## src/rtl/traffic_pkg.sv

```systemverilog
// ---------------------------------------------------------------------------
// traffic_pkg
// Shared definitions for the traffic-light countdown display blocks.
//   SEG_CODE_P     : decoder code that renders the pedestrian 'P' glyph
//   SEG_CODE_BLANK : decoder code that turns a digit fully off
//   MAX_SEC        : largest duration the two-digit display can show
//   cd_state_t     : countdown sequencer states
// ---------------------------------------------------------------------------
package traffic_pkg;

    localparam logic [3:0] SEG_CODE_P     = 4'd10;
    localparam logic [3:0] SEG_CODE_BLANK = 4'd15;
    localparam logic [6:0] MAX_SEC        = 7'd99;

    typedef enum logic [1:0] {
        IDLE,
        COUNT,
        PED
    } cd_state_t;

endpackage

```

## src/rtl/tick_gen.sv

```systemverilog
// ---------------------------------------------------------------------------
// tick_gen
// Prescaler producing a one-cycle tick every TICK_DIV clocks while enabled.
//   TICK_DIV : clock cycles per tick (minimum 2)
//   clk      : system clock
//   rst_n    : asynchronous active-low reset
//   en       : run the prescaler; when low it is held at 0
//   clr      : restart the prescaler from 0 (wins over en)
//   tick     : high on the cycle the prescaler sits at TICK_DIV-1
//   phase_hi : high while the prescaler is in the upper half of its period
// ---------------------------------------------------------------------------
module tick_gen #(
    parameter int TICK_DIV = 50_000_000
) (
    input  logic clk,
    input  logic rst_n,
    input  logic en,
    input  logic clr,
    output logic tick,
    output logic phase_hi
);

    localparam int             CNT_W = $clog2(TICK_DIV);
    localparam logic [CNT_W-1:0] LAST  = CNT_W'(TICK_DIV - 1);
    localparam logic [CNT_W-1:0] HALF  = CNT_W'(TICK_DIV / 2);

    logic [CNT_W-1:0] cnt;

    // Free-running modulo-TICK_DIV counter, parked at zero when idle so the
    // first tick after enabling is a full period away.
    always_ff @(posedge clk or negedge rst_n) begin
        if (!rst_n) begin
            cnt <= '0;
        end else if (clr || !en) begin
            cnt <= '0;
        end else if (cnt == LAST) begin
            cnt <= '0;
        end else begin
            cnt <= cnt + 1'b1;
        end
    end

    assign tick     = en && (cnt == LAST);
    assign phase_hi = (cnt >= HALF);

endmodule

```

## src/rtl/countdown_display_ctrl.sv

```systemverilog
// ---------------------------------------------------------------------------
// countdown_display_ctrl
// Counts a loaded phase duration down once per second and drives the two
// digit codes of the countdown display, optionally followed by a pedestrian
// 'P' phase.
//   TICK_DIV  : clock cycles per one-second tick (minimum 2)
//   PED_SEC   : length of the pedestrian phase in ticks (1-99)
//   clk       : system clock
//   rst_n     : asynchronous active-low reset
//   load      : one-cycle start/restart request
//   seconds   : phase duration, clamped to 99, sampled with load
//   ped_req   : pedestrian request, latched while counting
//   tens_code : tens digit decoder code (0-9, 10='P', 15=blank)
//   ones_code : ones digit decoder code
//   remaining : seconds left in the current phase
//   busy      : high while counting or showing the pedestrian phase
//   done      : one-cycle pulse when a phase completes
// Build option: define COUNTDOWN_BLINK_EN to blank both digits during the
// second half of each of the last three seconds of a countdown.
// ---------------------------------------------------------------------------
module countdown_display_ctrl
    import traffic_pkg::*;
#(
    parameter int TICK_DIV = 50_000_000,
    parameter int PED_SEC  = 5
) (
    input  logic       clk,
    input  logic       rst_n,
    input  logic       load,
    input  logic [6:0] seconds,
    input  logic       ped_req,
    output logic [3:0] tens_code,
    output logic [3:0] ones_code,
    output logic [6:0] remaining,
    output logic       busy,
    output logic       done
);

    localparam logic [6:0] PED_REM = 7'(PED_SEC);

    cd_state_t  state, state_d;
    logic [6:0] remaining_d;
    logic       ped_latched, ped_latched_d;
    logic       done_d;
    logic       ped_pending;
    logic       presc_clr;
    logic       tick;
    logic       phase_hi;
    logic [6:0] clamped;
    logic [7:0] digits;

    // Compare-subtract split of 0..99 into {tens, ones}.
    function automatic logic [7:0] to_digits(input logic [6:0] value);
        logic [6:0] rest;
        logic [3:0] tens;
        rest = value;
        tens = 4'd0;
        for (int i = 0; i < 9; i++) begin
            if (rest >= 7'd10) begin
                rest = rest - 7'd10;
                tens = tens + 4'd1;
            end
        end
        return {tens, rest[3:0]};
    endfunction

    assign clamped = (seconds > MAX_SEC) ? MAX_SEC : seconds;

    tick_gen #(
        .TICK_DIV (TICK_DIV)
    ) u_tick_gen (
        .clk      (clk),
        .rst_n    (rst_n),
        .en       (state != IDLE),
        .clr      (presc_clr),
        .tick     (tick),
        .phase_hi (phase_hi)
    );

    // State, remaining count, pedestrian latch and status flags.
    always_ff @(posedge clk or negedge rst_n) begin
        if (!rst_n) begin
            state       <= IDLE;
            remaining   <= '0;
            ped_latched <= 1'b0;
            done        <= 1'b0;
            busy        <= 1'b0;
        end else begin
            state       <= state_d;
            remaining   <= remaining_d;
            ped_latched <= ped_latched_d;
            done        <= done_d;
            busy        <= (state_d != IDLE);
        end
    end

    // Next-state logic. A request arriving on the final tick still counts,
    // so the pending flag merges the latch with the live request.
    always_comb begin
        state_d       = state;
        remaining_d   = remaining;
        ped_latched_d = ped_latched;
        done_d        = 1'b0;
        presc_clr     = 1'b0;
        ped_pending   = ped_latched | ped_req;
        case (state)
            IDLE: begin
                if (load) begin
                    presc_clr = 1'b1;
                    if (clamped != 7'd0) begin
                        state_d     = COUNT;
                        remaining_d = clamped;
                    end else begin
                        done_d = 1'b1;
                    end
                end
            end
            COUNT: begin
                ped_latched_d = ped_pending;
                if (load) begin
                    presc_clr = 1'b1;
                    if (clamped != 7'd0) begin
                        remaining_d = clamped;
                    end else begin
                        state_d       = IDLE;
                        remaining_d   = '0;
                        ped_latched_d = 1'b0;
                        done_d        = 1'b1;
                    end
                end else if (tick) begin
                    if (remaining <= 7'd1) begin
                        if (ped_pending) begin
                            state_d       = PED;
                            remaining_d   = PED_REM;
                            ped_latched_d = 1'b0;
                        end else begin
                            state_d     = IDLE;
                            remaining_d = '0;
                            done_d      = 1'b1;
                        end
                    end else begin
                        remaining_d = remaining - 7'd1;
                    end
                end
            end
            PED: begin
                if (tick) begin
                    if (remaining <= 7'd1) begin
                        state_d     = IDLE;
                        remaining_d = '0;
                        done_d      = 1'b1;
                    end else begin
                        remaining_d = remaining - 7'd1;
                    end
                end
            end
            default: begin
                state_d = IDLE;
            end
        endcase
    end

    // Digit code decode with leading-zero suppression on the tens digit.
    always_comb begin
        tens_code = SEG_CODE_BLANK;
        ones_code = SEG_CODE_BLANK;
        digits    = to_digits(remaining);
        case (state)
            COUNT: begin
                ones_code = digits[3:0];
                if (remaining >= 7'd10) begin
                    tens_code = digits[7:4];
                end
`ifdef COUNTDOWN_BLINK_EN
                if ((remaining <= 7'd3) && phase_hi) begin
                    tens_code = SEG_CODE_BLANK;
                    ones_code = SEG_CODE_BLANK;
                end
`endif
            end
            PED: begin
                ones_code = SEG_CODE_P;
            end
            default: begin
            end
        endcase
    end

`ifndef COUNTDOWN_BLINK_EN
    logic unused_phase_hi;
    assign unused_phase_hi = phase_hi;
`endif

endmodule
```

## config.mk

```make
export PLATFORM = ihp-sg13g2
export DESIGN_NAME = countdown_display_ctrl
export DESIGN_NICKNAME = d
export VERILOG_FILES = /design/src/rtl/traffic_pkg.sv /design/src/rtl/tick_gen.sv /design/src/rtl/countdown_display_ctrl.sv
export SDC_FILE = /design/constraint.sdc
export NUM_CORES = 1
export LEC_CHECK = 0
export ABC_CLOCK_PERIOD_IN_PS = 1800
export BUFFER_PORTS_ARGS = -buffer_cell sg13g2_buf_1
export CORE_MARGIN = 35
export CORE_UTILIZATION = 55
export CTS_CLUSTER_DIAMETER = 60
export DETAILED_ROUTE_END_ITERATION = 7
export MAX_ROUTING_LAYER = Metal4
export PLACE_DENSITY = 0.76
export SYNTH_ARGS = -nofsm -noshare
export SYNTH_HDL_FRONTEND = slang
export SYNTH_SLANG_ARGS = --single-unit
```

## constraint.sdc

```tcl
create_clock -name clk -period 1.8 [get_ports clk]
set_input_delay 0.27 -clock clk [delete_from_list [all_inputs] [get_ports clk]]
set_output_delay 0.27 -clock clk [all_outputs]
set_load 0.005 [all_outputs]
```

# Yosys cells after proc, flatten, opt, wreduce, memory -nomap -nowiden
# Cells that the tools add are included.
[word_totals]
register_bits = 38
output_inout_bits = 17
wordCells = 113
[op_classes]
n_addsub = 19
n_lt_le_gt_ge = 11
eq_ne = 7
muxes = 59
n_bitwise = 1
n_reduce_logical = 10
[ops]
columns = ["cell", "count"]
rows = [
  ["7-bit 2-to-1 mux", 17],
  ["7-bit by 4-bit greater-or-equal comparator with 1-bit output (second input constant)", 9],
  ["7-bit by 4-bit subtractor with 7-bit output (second input constant)", 8],
  ["26-bit 2-to-1 mux", 2],
  ["4-bit 2-to-1 mux", 11],
  ["4-bit by 1-bit adder with 4-bit output (second input constant)", 8],
  ["26-bit by 1-bit adder with 26-bit output (second input constant)", 1],
  ["26-bit equality test (second input constant)", 1],
  ["7-bit case mux with 3 select lines", 1],
  ["2-bit 2-to-1 mux", 9],
  ["1-bit 2-to-1 mux", 15],
  ["4-bit case mux with 2 select lines", 1],
  ["7-bit > comparator (second input constant)", 1],
  ["7-bit by 1-bit less-or-equal comparator with 1-bit output (second input constant)", 1],
  ["7-bit nonzero test", 1],
  ["7-bit by 1-bit subtractor with 7-bit output (second input constant)", 1],
  ["2-bit inequality test (second input constant)", 3],
  ["2-bit case mux with 3 select lines", 1],
  ["5-bit AND reduction", 1],
  ["2-bit nonzero test", 2],
  ["4-bit subtractor (second input constant)", 1],
  ["3-bit 2-to-1 mux", 1],
  ["3-bit inequality test (second input constant)", 1],
  ["1-bit case mux with 3 select lines", 1],
  ["other kinds (9)", 9],
]

# Depth between registers and ports, before layout
# Gate-level depths: netlist of run 1.
[depth]
word_depth = 20
depth_mapped = 9

# Modules after synthesis
# From an unflattened synthesis of run 1, not the netlist that was laid out.
[unflattened]
hier_cells = 362
area_unflattened_um2 = 5059.9
[modules_own_cells]
columns = ["module", "instances", "cells_each", "area_per_inst_um2", "seq_area_each_um2"]
rows = [
  ["tick_gen", 1, 167, 2721.6, 1273.7],
  ["countdown_display_ctrl", 1, 195, 2338.3, 587.9],
]

# Least setup slack after synthesis of run 1
# OpenSTA, ideal clock, no wires.
[synth_path]
path_kind = "register to register"
start = "reg u_tick_gen.cnt[1]"
end = "reg u_tick_gen.cnt[23]"
setup_time_ps = 120
arrival_time_ps = 1235
required_ps = 1680
slack_ps = 445
stages_incl_launch_ff = 7
n_path_buf = 0
cell_sequence = "dfrbpq_1 and4_2 nand4_1 nor4_2 nand4_1 xor2_1 nor2_2"
[synth_via]
elab_chain_cells = 3
word_cells_on_any_way = 4
cone_classes = "add/sub (1); eq/ne (1); mux (2)"
[synth_rtl]
columns = ["element", "line", "source"]
rows = [
  ["start: declaration", "tick_gen.sv:27", "logic [CNT_W-1:0] cnt;"],
  ["start signal: assignment", "tick_gen.sv:39", "cnt <= cnt + 1'b1;"],
  ["26-bit by 1-bit adder with 26-bit output / 26-bit equality test (equally long branches)", "tick_gen.sv:39, tick_gen.sv:36", ""],
  ["26-bit 2-to-1 mux (*)", "tick_gen.sv:36", "end else if (cnt == LAST) begin"],
  ["26-bit 2-to-1 mux (*)", "tick_gen.sv:34", "end else if (clr || !en) begin"],
]
# Every way passes the cells marked *; elsewhere a longest branch is shown, timed or not.
# A chain may end at the register's enable or synchronous reset.

# Worst setup path in the final report of run 1
[layout_path]
start = "reg u_tick_gen.cnt[0]"
end = "reg u_tick_gen.cnt[25]"
# Same word-level chain as after synthesis.

==> metrics.yaml, run 1 <==
grtUsageTotal_pct: 6.42
synth_top_area_share_pct: 41.0
synth_compound_gate_area_share_pct: 14.5
drv_cap: 0
period_needed_ns: 1.63
vias: 2359
utilization_pct: 63.1
die_x_um: 161
post-dp-hpwl_mm: 7.00
netlist_instances: 319
antenna_found_initial: 0
synthTopCellsByCount: "nor2_1 (52), dfrbpq_1 (38), o21ai_1 (28)"
synth_warnings: 1
antenna_left: 0
synth-seq-cells: 38
p_leak_nw: 193
muxShareOfSynthArea_pct: 1.20
start_util_pct: 57.6
overflow: 0
finalSetupViolations: 0
synth_area_per_cell_um2: 14.2
slew_viol_final: 0
postCtsHoldBufs: 0
synth_sequential_area_ratio_pct: 41.0
syn-num-nets: 330
io_buffers: 27
status: "completed"
path_clk_slew_ns: 0.04
rsz0062_at_grt: "false"
cts_buffer_depth: 2
first_pass_iters: 4
drv_fanout: 0
drtIter0Drc: 170
syn_area_mm2: 0.00454
fin_crit_sh_pct: 90.4
end_kind: "register"
routed_wl_mm: 8.67
area_growth_pct: 9.55
nets: 381
drt-vias-per-instance: 6.38
start_kind: "register"
grt_pass1_wl_mm: 14.3
postCtsResizedCells: 0
postCtsSetupBuffers: 0
die_h_um: 161
gp_congestion: 0.574
insertedDiodeCount: 0
relSlewSlack_pct: 86.6
arrival_ns: 1.73
fillerInstances: 458
nWellTaps: 0
yosys-top-cells-area: "dfrbpq_1 (41%), nor2_1 (8.3%), xor2_1 (5.8%), o21ai_1 (5.6%), a21oi_1 (4.2%)"
wl_per_cell_um: 23.4
synth_cell_types: 30
cts.sinks: 38
grt_pass1_vias: 2321
num_rows: 23
hold_viol: 0
hp-class: "in -> reg"
slowest_stage: "nor4_2"
die_area_mm2: 0.0259
h-tree-depth: 3
ir_worst_vdd_mv: 2.90
max_freq_ghz: 0.615
path_max_fanout: 7
fin_skew_ns: 0.00344
grt_max_degree: 9
cpPeakStageDelay_ns: 0.35
yosysTopAreaCell: "dfrbpq_1"
crit_required_ns: 1.90
yosys.area_share.simple_pct: 31.5
synth_comb_area_leader: "simple AND/OR/NAND/NOR gates"
synth_xor_area_share_pct: 7.99
drc_errors: 0
power_mw: 1.99
cts_root_buf: "buf_4"
tritoncts: "done"
drive_gt1_share_pct: 4.59
ys.flop_type: "dfrbpq_1"
path_cells: "and4_2 > nand4_1 > nor4_2 > nand4_1 > xor2_1 > nor2_2"
tightest_slew_ns: 0.336
synth_most_common_cell: "nor2_1"
path_buf_inv: 0
crit_type: "reg -> reg"
cts_buffers: 9
core_area_mm2: 0.00789
num_io_pins: 28
finalSetupTns_ns: 0
cp_top_family: "simple AND/OR/NAND/NOR gates"
power_density_mw_per_mm2: 400
clk_latency_ns: 0.22
cpMostUsedCell: "nand4_1"
sequential cells by signal, indices dropped and copies added (netlist names):
register,count
u_tick_gen.cnt,26
done,1
busy,1
state,2
ped_latched,1
remaining,7
metrics by stage:
| stage | instances | setup WS (ns) | instance area, um^2 | hold slack, ns |
|---|---|---|---|---|
| 2_1_floorplan | 319 | 0.445 | 4540 | 0.262 |
| 3_3_place_gp | 359 | 0.279 | 4830 | 0.272 |
| 3_5_place_dp | 359 | 0.228 | 4830 | 0.277 |
| 4_1_cts | 370 | 0.177 | 4970 | 0.240 |
| 5_1_grt | 370 | 0.0363 | 4970 | 0.244 |
| 6_report | 370 | 0.174 | 4970 | 0.252 |
per-layer routing:
metal   up-vias  part of all wire (%)  wire [um]  GRT usage [%]
Metal1     1247                     -          -              -
Metal2     1057                    55       4750           12.1
Metal3       55                    42       3600           7.03
Metal4        0                   3.6        315              0
Metal5        -                     0          0              -
final cells by class:
cell class	instances	area, um^2	area share (%)
clock buffers	9	131	2.63
clock inverters	2	10.9	0.219
inverters	7	38.1	0.766
multi-input cells	256	2510	50.4
flip-flops and latches	38	1860	37.4
repair buffers	58	426	8.57
where the power goes:
part / internal (mW) / switching (mW) / total, mW
Combinational: 0.163 / 0.247 / 0.410
Clock: 0.186 / 0.182 / 0.368
Sequential: 1.17 / 0.0358 / 1.21
Total: 1.52 / 0.465 / 1.99
cells in the final DEF, fill, tap and decap left out:
cell,n
buf_1,55
nor2_1,52
dfrbpq_1,38
o21ai_1,28
nand2_1,23
a21oi_1,21
xor2_1,18
nand3_1,15
nor3_1,11
nor2b_1,11
inv_1,9
nand4_1,9
nand2b_1,9
buf_4,9
and2_1,8
nor4_1,7
xnor2_1,7
a22oi_1,7
a221oi_1,7
and3_1,3
or4_1,3
or2_1,3
mux2_1,3
a21o_1,3
buf_2,3
nand3b_1,2
nor2_2,2
and4_2,1
nor4_2,1
nand2_2,1
and4_1,1
cell families (layout without fill, tap and decap cells):
family / count (synthesis) / count (layout)
compound gates: 66 / 66
xor+xnor: 25 / 25
buf+inv: 25 / 76
flops: 38 / 38
mux: 3 / 3
simple gates: 162 / 162
worst paths after layout:
kind / from / to / slack, ns / depth (start not counted)
max: u_tick_gen.cnt[0] / u_tick_gen.cnt[25] / 0.17 / 6
min: ped_req / ped_latched / 0.25 / 3
max reg2reg: u_tick_gen.cnt[0] / u_tick_gen.cnt[25] / 0.17 / 6
min reg2reg: ped_latched / ped_latched / 0.29 / 2
max in group asynchronous: rst_n / u_tick_gen.cnt[4] / 1.03 / 3
min in group asynchronous: rst_n / u_tick_gen.cnt[16] / 0.30 / 1
worst reg2reg max path, delay by kind of cell (launching register included):
family	cells	stage delay, ns
flops	1	0.25
simple gates	5	1.11
xor+xnor	1	0.14
(Power assumes the default switching activity.)
==> run 2: changes to the inputs <==
--- a/config.mk
+++ b/config.mk
@@ -13,6 +13,8 @@
 export DETAILED_ROUTE_END_ITERATION = 7
 export MAX_ROUTING_LAYER = Metal4
 export PLACE_DENSITY = 0.76
+export SKIP_LAST_GASP = 1
 export SYNTH_ARGS = -nofsm -noshare
 export SYNTH_HDL_FRONTEND = slang
+export SYNTH_HIERARCHICAL = 1
 export SYNTH_SLANG_ARGS = --single-unit
==> run 2 against run 1 <==
Synthesized cell count up 11%; clock skew down 0.0011 ns; sequential power about the same; wire length up 12%; setup slack worse by 0.059 ns; total power up 3.3%; area after synthesis up 10%; count of clock-buffer cells in the layout unchanged; core utilization down 0.60 points; register-to-register slack worse by 0.06 ns; critical endpoint is now remaining[5].
==> metrics.yaml, run 2 <==
status: "completed"
path_cells: "nor4_1 > nand4_1 > nor4_2 > nor2_1 > nor3_1 > a221oi_1 > buf_2 > o21ai_1 > o21ai_1"
tritoncts: "done"
start_kind: "register"
die_area_mm2: 0.0273  # +5.6%
post_dp_cell_area_mm2: 0.00523  # +8.2%
relSlewSlack_pct: 85.1  # -1.5 points
crit_type: "reg -> reg"
nets: 419  # +10%
netlist_instances: 355  # +11%
core_area_mm2: 0.00862  # +9.3%
tightest_slew_ns: 0.373  # +0.0369 ns
num_rows: 24  # +4.3%
grt_max_degree: 9  # unchanged
power_density_mw_per_mm2: 382  # -4.6%
clk_latency_ns: 0.22  # about the same
seqCellArea_mm2: 0.00186  # unchanged
vias: 2712  # +15%
worstRegToRegCells: 9  # +3
path_buf_inv: 1  # +1
instances_no_fill: 408  # +10%
drv_cap: 0  # unchanged
synth_warnings: 4  # +3
wl_per_cell_um: 23.8  # +1.4%
layout_commonest_cell: "buf_1"
critical_path.endpoint: "remaining[5]"
h-tree-depth: 3  # unchanged
drt-metal2-wl_mm: 5.05  # +6.3%
wl_metal4_um: 360  # +14%
ir_worst_vdd_mv: 4.35  # +50%
crit_required_ns: 1.91  # about the same
grt_pass1_vias: 2640  # +14%
fin_crit_sh_pct: 93.6  # +3.3 points
routed_wl_mm: 9.69  # +12%
start_util_pct: 57.9  # +0.36 points
finalSetupTns_ns: 0  # unchanged
num_io_pins: 28  # unchanged
nWellTaps: 0  # unchanged
min_from: "ped_req"
die_h_um: 165  # +2.8%
overflow: 0  # unchanged
finalSetupViolations: 0  # unchanged
multi_input_area_mm2: 0.00282  # +13%
cpPeakStageDelay_ns: 0.26  # -0.09 ns
p_leak_nw: 220  # +14%
drt-vias-per-instance: 6.65  # +4.3%
postCtsSetupBuffers: 0  # unchanged
rsz0062_at_grt: "false"
hp-class: "in -> reg"
end_kind: "register"
dp_cells: 397  # +11%
drv_fanout: 0  # unchanged
slowest_stage: "nor4_1"
grtUsageTotal_pct: 6.73  # +0.31 points
cpMostUsedCell: "o21ai_1"
regMostFlops: "u_tick_gen/cnt"
fin_skew_ns: 0.00238  # -0.00106 ns
postCtsHoldBufs: 0  # unchanged
final_cell_mix: "buf_1 (65), dfrbpq_1 (38), nor2_1 (37)"
max_freq_ghz: 0.593  # -3.5%
syn_area_mm2: 0.00499  # +10%
synth_area_per_cell_um2: 14.1  # -1.2%
largest_reg_flops: 26  # unchanged
routed-wl-metal3_mm: 4.28  # +19%
drc_errors: 0  # unchanged
r2r_slack_ns: 0.11  # -0.06 ns
arrival_ns: 1.79  # +0.06 ns
reg.largest.list: "u_tick_gen/cnt x26, remaining x7, state x2"
syn-num-nets: 366  # +11%
hold_viol: 0  # unchanged
insertedDiodeCount: 0  # unchanged
fillerInstances: 470  # +2.6%
area_growth_pct: 7.85
cts.sinks: 38  # unchanged
worst_slack_ns: 0.114  # -0.0593 ns
path_depth: 9  # +3
path_max_fanout: 8  # +1
io_buffers: 27  # unchanged
gp_congestion: 0.638  # +11%
period_needed_ns: 1.69  # +0.0593 ns
grt_pass1_wl_mm: 15.5  # +8.8%
hold_path_depth: 3  # unchanged
antenna_found_initial: 0  # unchanged
cp_top_family: "simple AND/OR/NAND/NOR gates"
die_x_um: 165  # +2.8%
drtIter0Drc: 188  # +11%
design_area_mm2: 0.00539  # +8.3%
r2r-end: "remaining[5]"
slew_viol_final: 0  # unchanged
place_ws_ns: 0.0641  # -0.163 ns
drive_gt1_share_pct: 4.90  # +0.31 points
post-dp-hpwl_mm: 7.71  # +10%
rr_startpoint: "u_tick_gen/cnt[7]"
cts_root_buf: "buf_4"
path_clk_slew_ns: 0.04  # about the same
first_pass_iters: 4  # unchanged
startpoint: "u_tick_gen/cnt[7]"
postCtsResizedCells: 0  # unchanged
cts_buffers: 9  # unchanged
cts_buffer_depth: 2  # unchanged
antenna_left: 0  # unchanged
[run 2: changes by cell type in the layout (fill, tap and decap cells not counted), sizes merged, moves of 3 or more]
| cell | previous run | this run |
|---|---|---|
| xor2 | 18 | 5 |
| nor3 | 11 | 17 |
| mux2 | 3 | 6 |
| inv | 9 | 17 |
| a21oi | 21 | 27 |
| a22oi | 7 | 12 |
| o21ai | 28 | 36 |
| and4 | 2 | 5 |
| or3 | 0 | 6 |
| nand2 | 24 | 29 |
| and3 | 3 | 6 |
| or4 | 3 | 6 |
| buf | 67 | 75 |
| nor2 | 54 | 38 |
[run 2: layout make-up]
type,instances,area share [%]
multi-input combinational,278,52.4
sequential,38,34.6
timing repair buffer,66,8.93
clock buffer,9,2.43
inverter,15,1.52
clock inverter,2,0.202
[run 2: report_power, final]
| part | switching, mW | internal (mW) |
|---|---|---|
| Clock | 0.182 | 0.186 |
| Combinational | 0.278 | 0.196 |
| Sequential | 0.0359 | 1.18 |
| Total | 0.495 | 1.56 |
[run 2: worst reg2reg max path, stage delays in order, from the launching register on]
cell	delay, ns
dfrbpq_1	0.23
nor4_1	0.26
nand4_1	0.26
nor4_2	0.20
nor2_1	0.07
nor3_1	0.09
a221oi_1	0.12
buf_2	0.17
o21ai_1	0.11
o21ai_1	0.06
[run 2: stage by stage]
| step | hold slack [ns] | util, % | total power [mW] |
|---|---|---|---|
| floorplan | 0.262 | - | 1.56 |
| global placement | 0.275 | 60.6 | 1.69 |
| detailed placement | 0.281 | 60.6 | 1.70 |
| CTS | 0.224 | 62.3 | 2.07 |
| global route | 0.225 | 62.5 | 2.16 |
| finish | 0.233 | 62.5 | 2.05 |
[run 2: worst min path at each step]
stage | end | slack (ns)
after floorplan | ped_latched | 0.26
after global placement | ped_latched | 0.27
after detailed placement | ped_latched | 0.28
after CTS | ped_latched | 0.22
after global routing | ped_latched | 0.22
final | ped_latched | 0.23
[run 2: per-layer routing]
| layer | GRT usage, % | part of all wire, % |
|---|---|---|
| Metal5 | - | 0 |
| Metal4 | 0 | 3.7 |
| Metal3 | 7.58 | 44 |
| Metal2 | 12.4 | 52 |
==> run 3: changes to the inputs <==
--- a/config.mk
+++ b/config.mk
@@ -7,12 +7,15 @@
 export LEC_CHECK = 0
 export ABC_CLOCK_PERIOD_IN_PS = 1800
 export BUFFER_PORTS_ARGS = -buffer_cell sg13g2_buf_1
+export CAP_MARGIN = 10
+export CELL_PAD_IN_SITES_DETAIL_PLACEMENT = 1
+export CELL_PAD_IN_SITES_GLOBAL_PLACEMENT = 1
 export CORE_MARGIN = 35
-export CORE_UTILIZATION = 55
+export CORE_UTILIZATION = 47
 export CTS_CLUSTER_DIAMETER = 60
 export DETAILED_ROUTE_END_ITERATION = 7
 export MAX_ROUTING_LAYER = Metal4
-export PLACE_DENSITY = 0.76
+export PLACE_DENSITY_LB_ADDON = 0.1
 export SKIP_LAST_GASP = 1
 export SYNTH_ARGS = -nofsm -noshare
 export SYNTH_HDL_FRONTEND = slang
==> constraint.sdc (replaced) <==
create_clock -name clk -period 1.8 [get_ports clk]
set_input_delay 0.27 -clock clk [delete_from_list [all_inputs] [get_ports clk]]
set_output_delay 0.27 -clock clk [all_outputs]
set_load 0.1 [all_outputs]
==> run 3 against run 2 <==
Hold slack better by 0.0092 ns; combinational power is 79% higher; non-clock buffer count is 1 higher; register-to-register slack gained 0.02 ns; sequential cell count unchanged; count of clock-buffer cells in the layout grew 5; critical endpoint unchanged; sequential share of layout area fell by 0.74 points; critical path depth up 1; cell area grew 2.8%; die area up 9.6%.
==> metrics.yaml, run 3 (same netlist as run 2, synthesis figures left out) <==
die_x_um: 173  # +4.7%
end_kind: "register"
hp-class: "in -> reg"
fillerInstances: 728  # +55%
num_rows: 26  # +8.3%
layout_commonest_cell: "buf_1"
cts_buffers: 9  # unchanged
drc_errors: 0  # unchanged
largest_reg_flops: 26  # unchanged
wl_per_cell_um: 26.7  # +12%
ir_worst_vdd_mv: 3.24  # -26%
post_dp_cell_area_mm2: 0.00531  # +1.6%
grt_pass1_vias: 2874  # +8.9%
p_leak_nw: 263  # +20%
grtUsageTotal_pct: 6.74  # +0.0095 points
cts_root_buf: "buf_4"
vias: 2795  # +3.1%
reg.largest.list: "u_tick_gen/cnt x26, remaining x7, state x2"
routed-wl-metal3_mm: 4.76  # +11%
cpPeakStageDelay_ns: 0.24  # -0.02 ns
relSlewSlack_pct: 82.7  # -2.4 points
tritoncts: "done"
rsz0062_at_grt: "false"
hold_viol: 0  # unchanged
nets: 420  # +0.24%
path_max_fanout: 7  # -1
drtIter0Drc: 168  # -11%
clk_latency_ns: 0.23  # about the same
drive_gt1_share_pct: 8.94  # +4.0 points
power_density_mw_per_mm2: 449  # +18%
seqPwrFrac_pct: 49.0  # -10 points
antenna_left: 0  # unchanged
grt_pass1_wl_mm: 17.7  # +14%
cp_top_family: "simple AND/OR/NAND/NOR gates"
combinationalPowerShare_pct: 34.0  # +11 points
insertedDiodeCount: 0  # unchanged
switching_share_pct: 33.3  # +9.2 points
drv_fanout: 0  # unchanged
drt-metal2-wl_mm: 6.12  # +21%
fin_skew_ns: 0.00959  # +0.00721 ns
antenna_found_initial: 0  # unchanged
drv_cap: 0  # unchanged
crit_required_ns: 1.91  # about the same
die_h_um: 173  # +4.7%
num_io_pins: 28  # unchanged
arrival_ns: 1.77  # -0.02 ns
wl_metal4_um: 185  # -49%
first_pass_iters: 4  # unchanged
regMostFlops: "u_tick_gen/cnt"
routed_wl_mm: 11.1  # +14%
design_area_mm2: 0.00554  # +2.8%
p_switching_uw: 829  # +67%
start_util_pct: 49.5  # -8.5 points
core_area_mm2: 0.0101  # +17%
fin_crit_sh_pct: 92.3  # -1.3 points
path_clk_slew_ns: 0.05  # about the same
slew_viol_final: 0  # unchanged
start_kind: "register"
worst_slack_ns: 0.139  # +0.0243 ns
nWellTaps: 0  # unchanged
power_mw: 2.49  # +21%
cellInternalPower_mw: 1.66  # +6.4%
grt_max_degree: 9  # unchanged
max_freq_ghz: 0.602  # +1.5%
cts.sinks: 38  # unchanged
p_clk_share_pct: 17.0  # -0.9 points
place_ws_ns: 0.0191  # -0.0450 ns
cts_buffer_depth: 2  # unchanged
die_area_mm2: 0.0300  # +9.6%
h-tree-depth: 3  # unchanged
final_cell_mix: "buf_1 (61), nor2_1 (37), o21ai_1 (36)"
slowest_stage: "dfrbpq_1"
drt-vias-per-instance: 6.75  # +1.6%
gp_congestion: 0.632  # -1.0%
overflow: 0  # unchanged
period_needed_ns: 1.66  # -0.0243 ns
tightest_slew_ns: 0.434  # +0.0610 ns
finalSetupViolations: 0  # unchanged
utilization_pct: 54.8  # -7.6 points
status: "completed"
path_buf_inv: 2  # +1
crit_type: "reg -> reg"
area_growth_pct: 10.9
path_cells: "nor4_1 > nand4_1 > nor4_1 > buf_1 > nor2_1 > nor3_1 > a221oi_1 > buf_4 > o21ai_1 > o21ai_1"
post-dp-hpwl_mm: 8.79  # +14%
io_buffers: 27  # unchanged
## run 3: changes by cell type in the layout (fill, tap and decap cells not counted), sizes merged
cell  previous run  this run
buf             75        81
## run 3: layer usage
metal   GRT usage [%]  vias to the layer above  part of all wire [%]
Metal1              -                     1414                     -
Metal2           12.5                     1343                    55
Metal3           7.53                       38                    43
Metal4              0                        0                   1.7
Metal5              -                        -                     0
## run 3: worst reg2reg max path, delay by kind of cell, from the launching register on
kind / cells / stage delay, ns
AOI/OAI and AO/OA: 3 / 0.26
buffers and inverters: 2 / 0.29
and+or+nand+nor: 5 / 0.76
DFF: 1 / 0.24
## run 3: layout make-up
cell class	count	area, um^2	share of cell area (%)
Clock buffer	14	167	3.02
Clock inverter	2	10.9	0.197
Inverter	15	81.6	1.47
Multi-Input combinational cell	278	2820	51.0
Sequential cell	38	1870	33.8
Timing Repair Buffer	67	581	10.5
## run 3: power groups by stage
stage / registers (mW) / logic, mW / clock network, mW
2_1_floorplan: 1.33 / 0.577 / 0
3_3_place_gp: 1.23 / 0.833 / 0
3_5_place_dp: 1.23 / 0.845 / 0
4_1_cts: 1.22 / 0.847 / 0.433
5_1_grt: 1.22 / 0.905 / 0.470
6_report: 1.22 / 0.845 / 0.424
## run 3: path summary, 6_finish.rpt
path	from	endpoint	slack, ns	cells after the start
setup / recovery	u_tick_gen/cnt[11]	remaining[5]	0.14	10
hold / removal	ped_req	ped_latched	0.24	3
setup reg to reg	u_tick_gen/cnt[11]	remaining[5]	0.14	10
hold reg to reg	ped_latched	ped_latched	0.29	2
max in group asynchronous	rst_n	u_tick_gen/cnt[16]	1.00	3
min in group asynchronous	rst_n	state[0]	0.30	1
## run 3: stage by stage
stage                     instances  hold WS [ns]  setup TNS [ns]
after global routing            414         0.233               0
after detailed placement        395         0.283               0
final                           414         0.242               0
after floorplan                 355         0.262          -0.277
after global placement          395         0.278               0
after CTS                       411         0.238               0
## run 3: what timing repair did
item / 4_1_cts / 5_1_grt
hold buffers: 0 / 0
setup buffers: 0 / 3
endpoints found under the setup margin: 0 / 7
gates resized for setup: 0 / 3
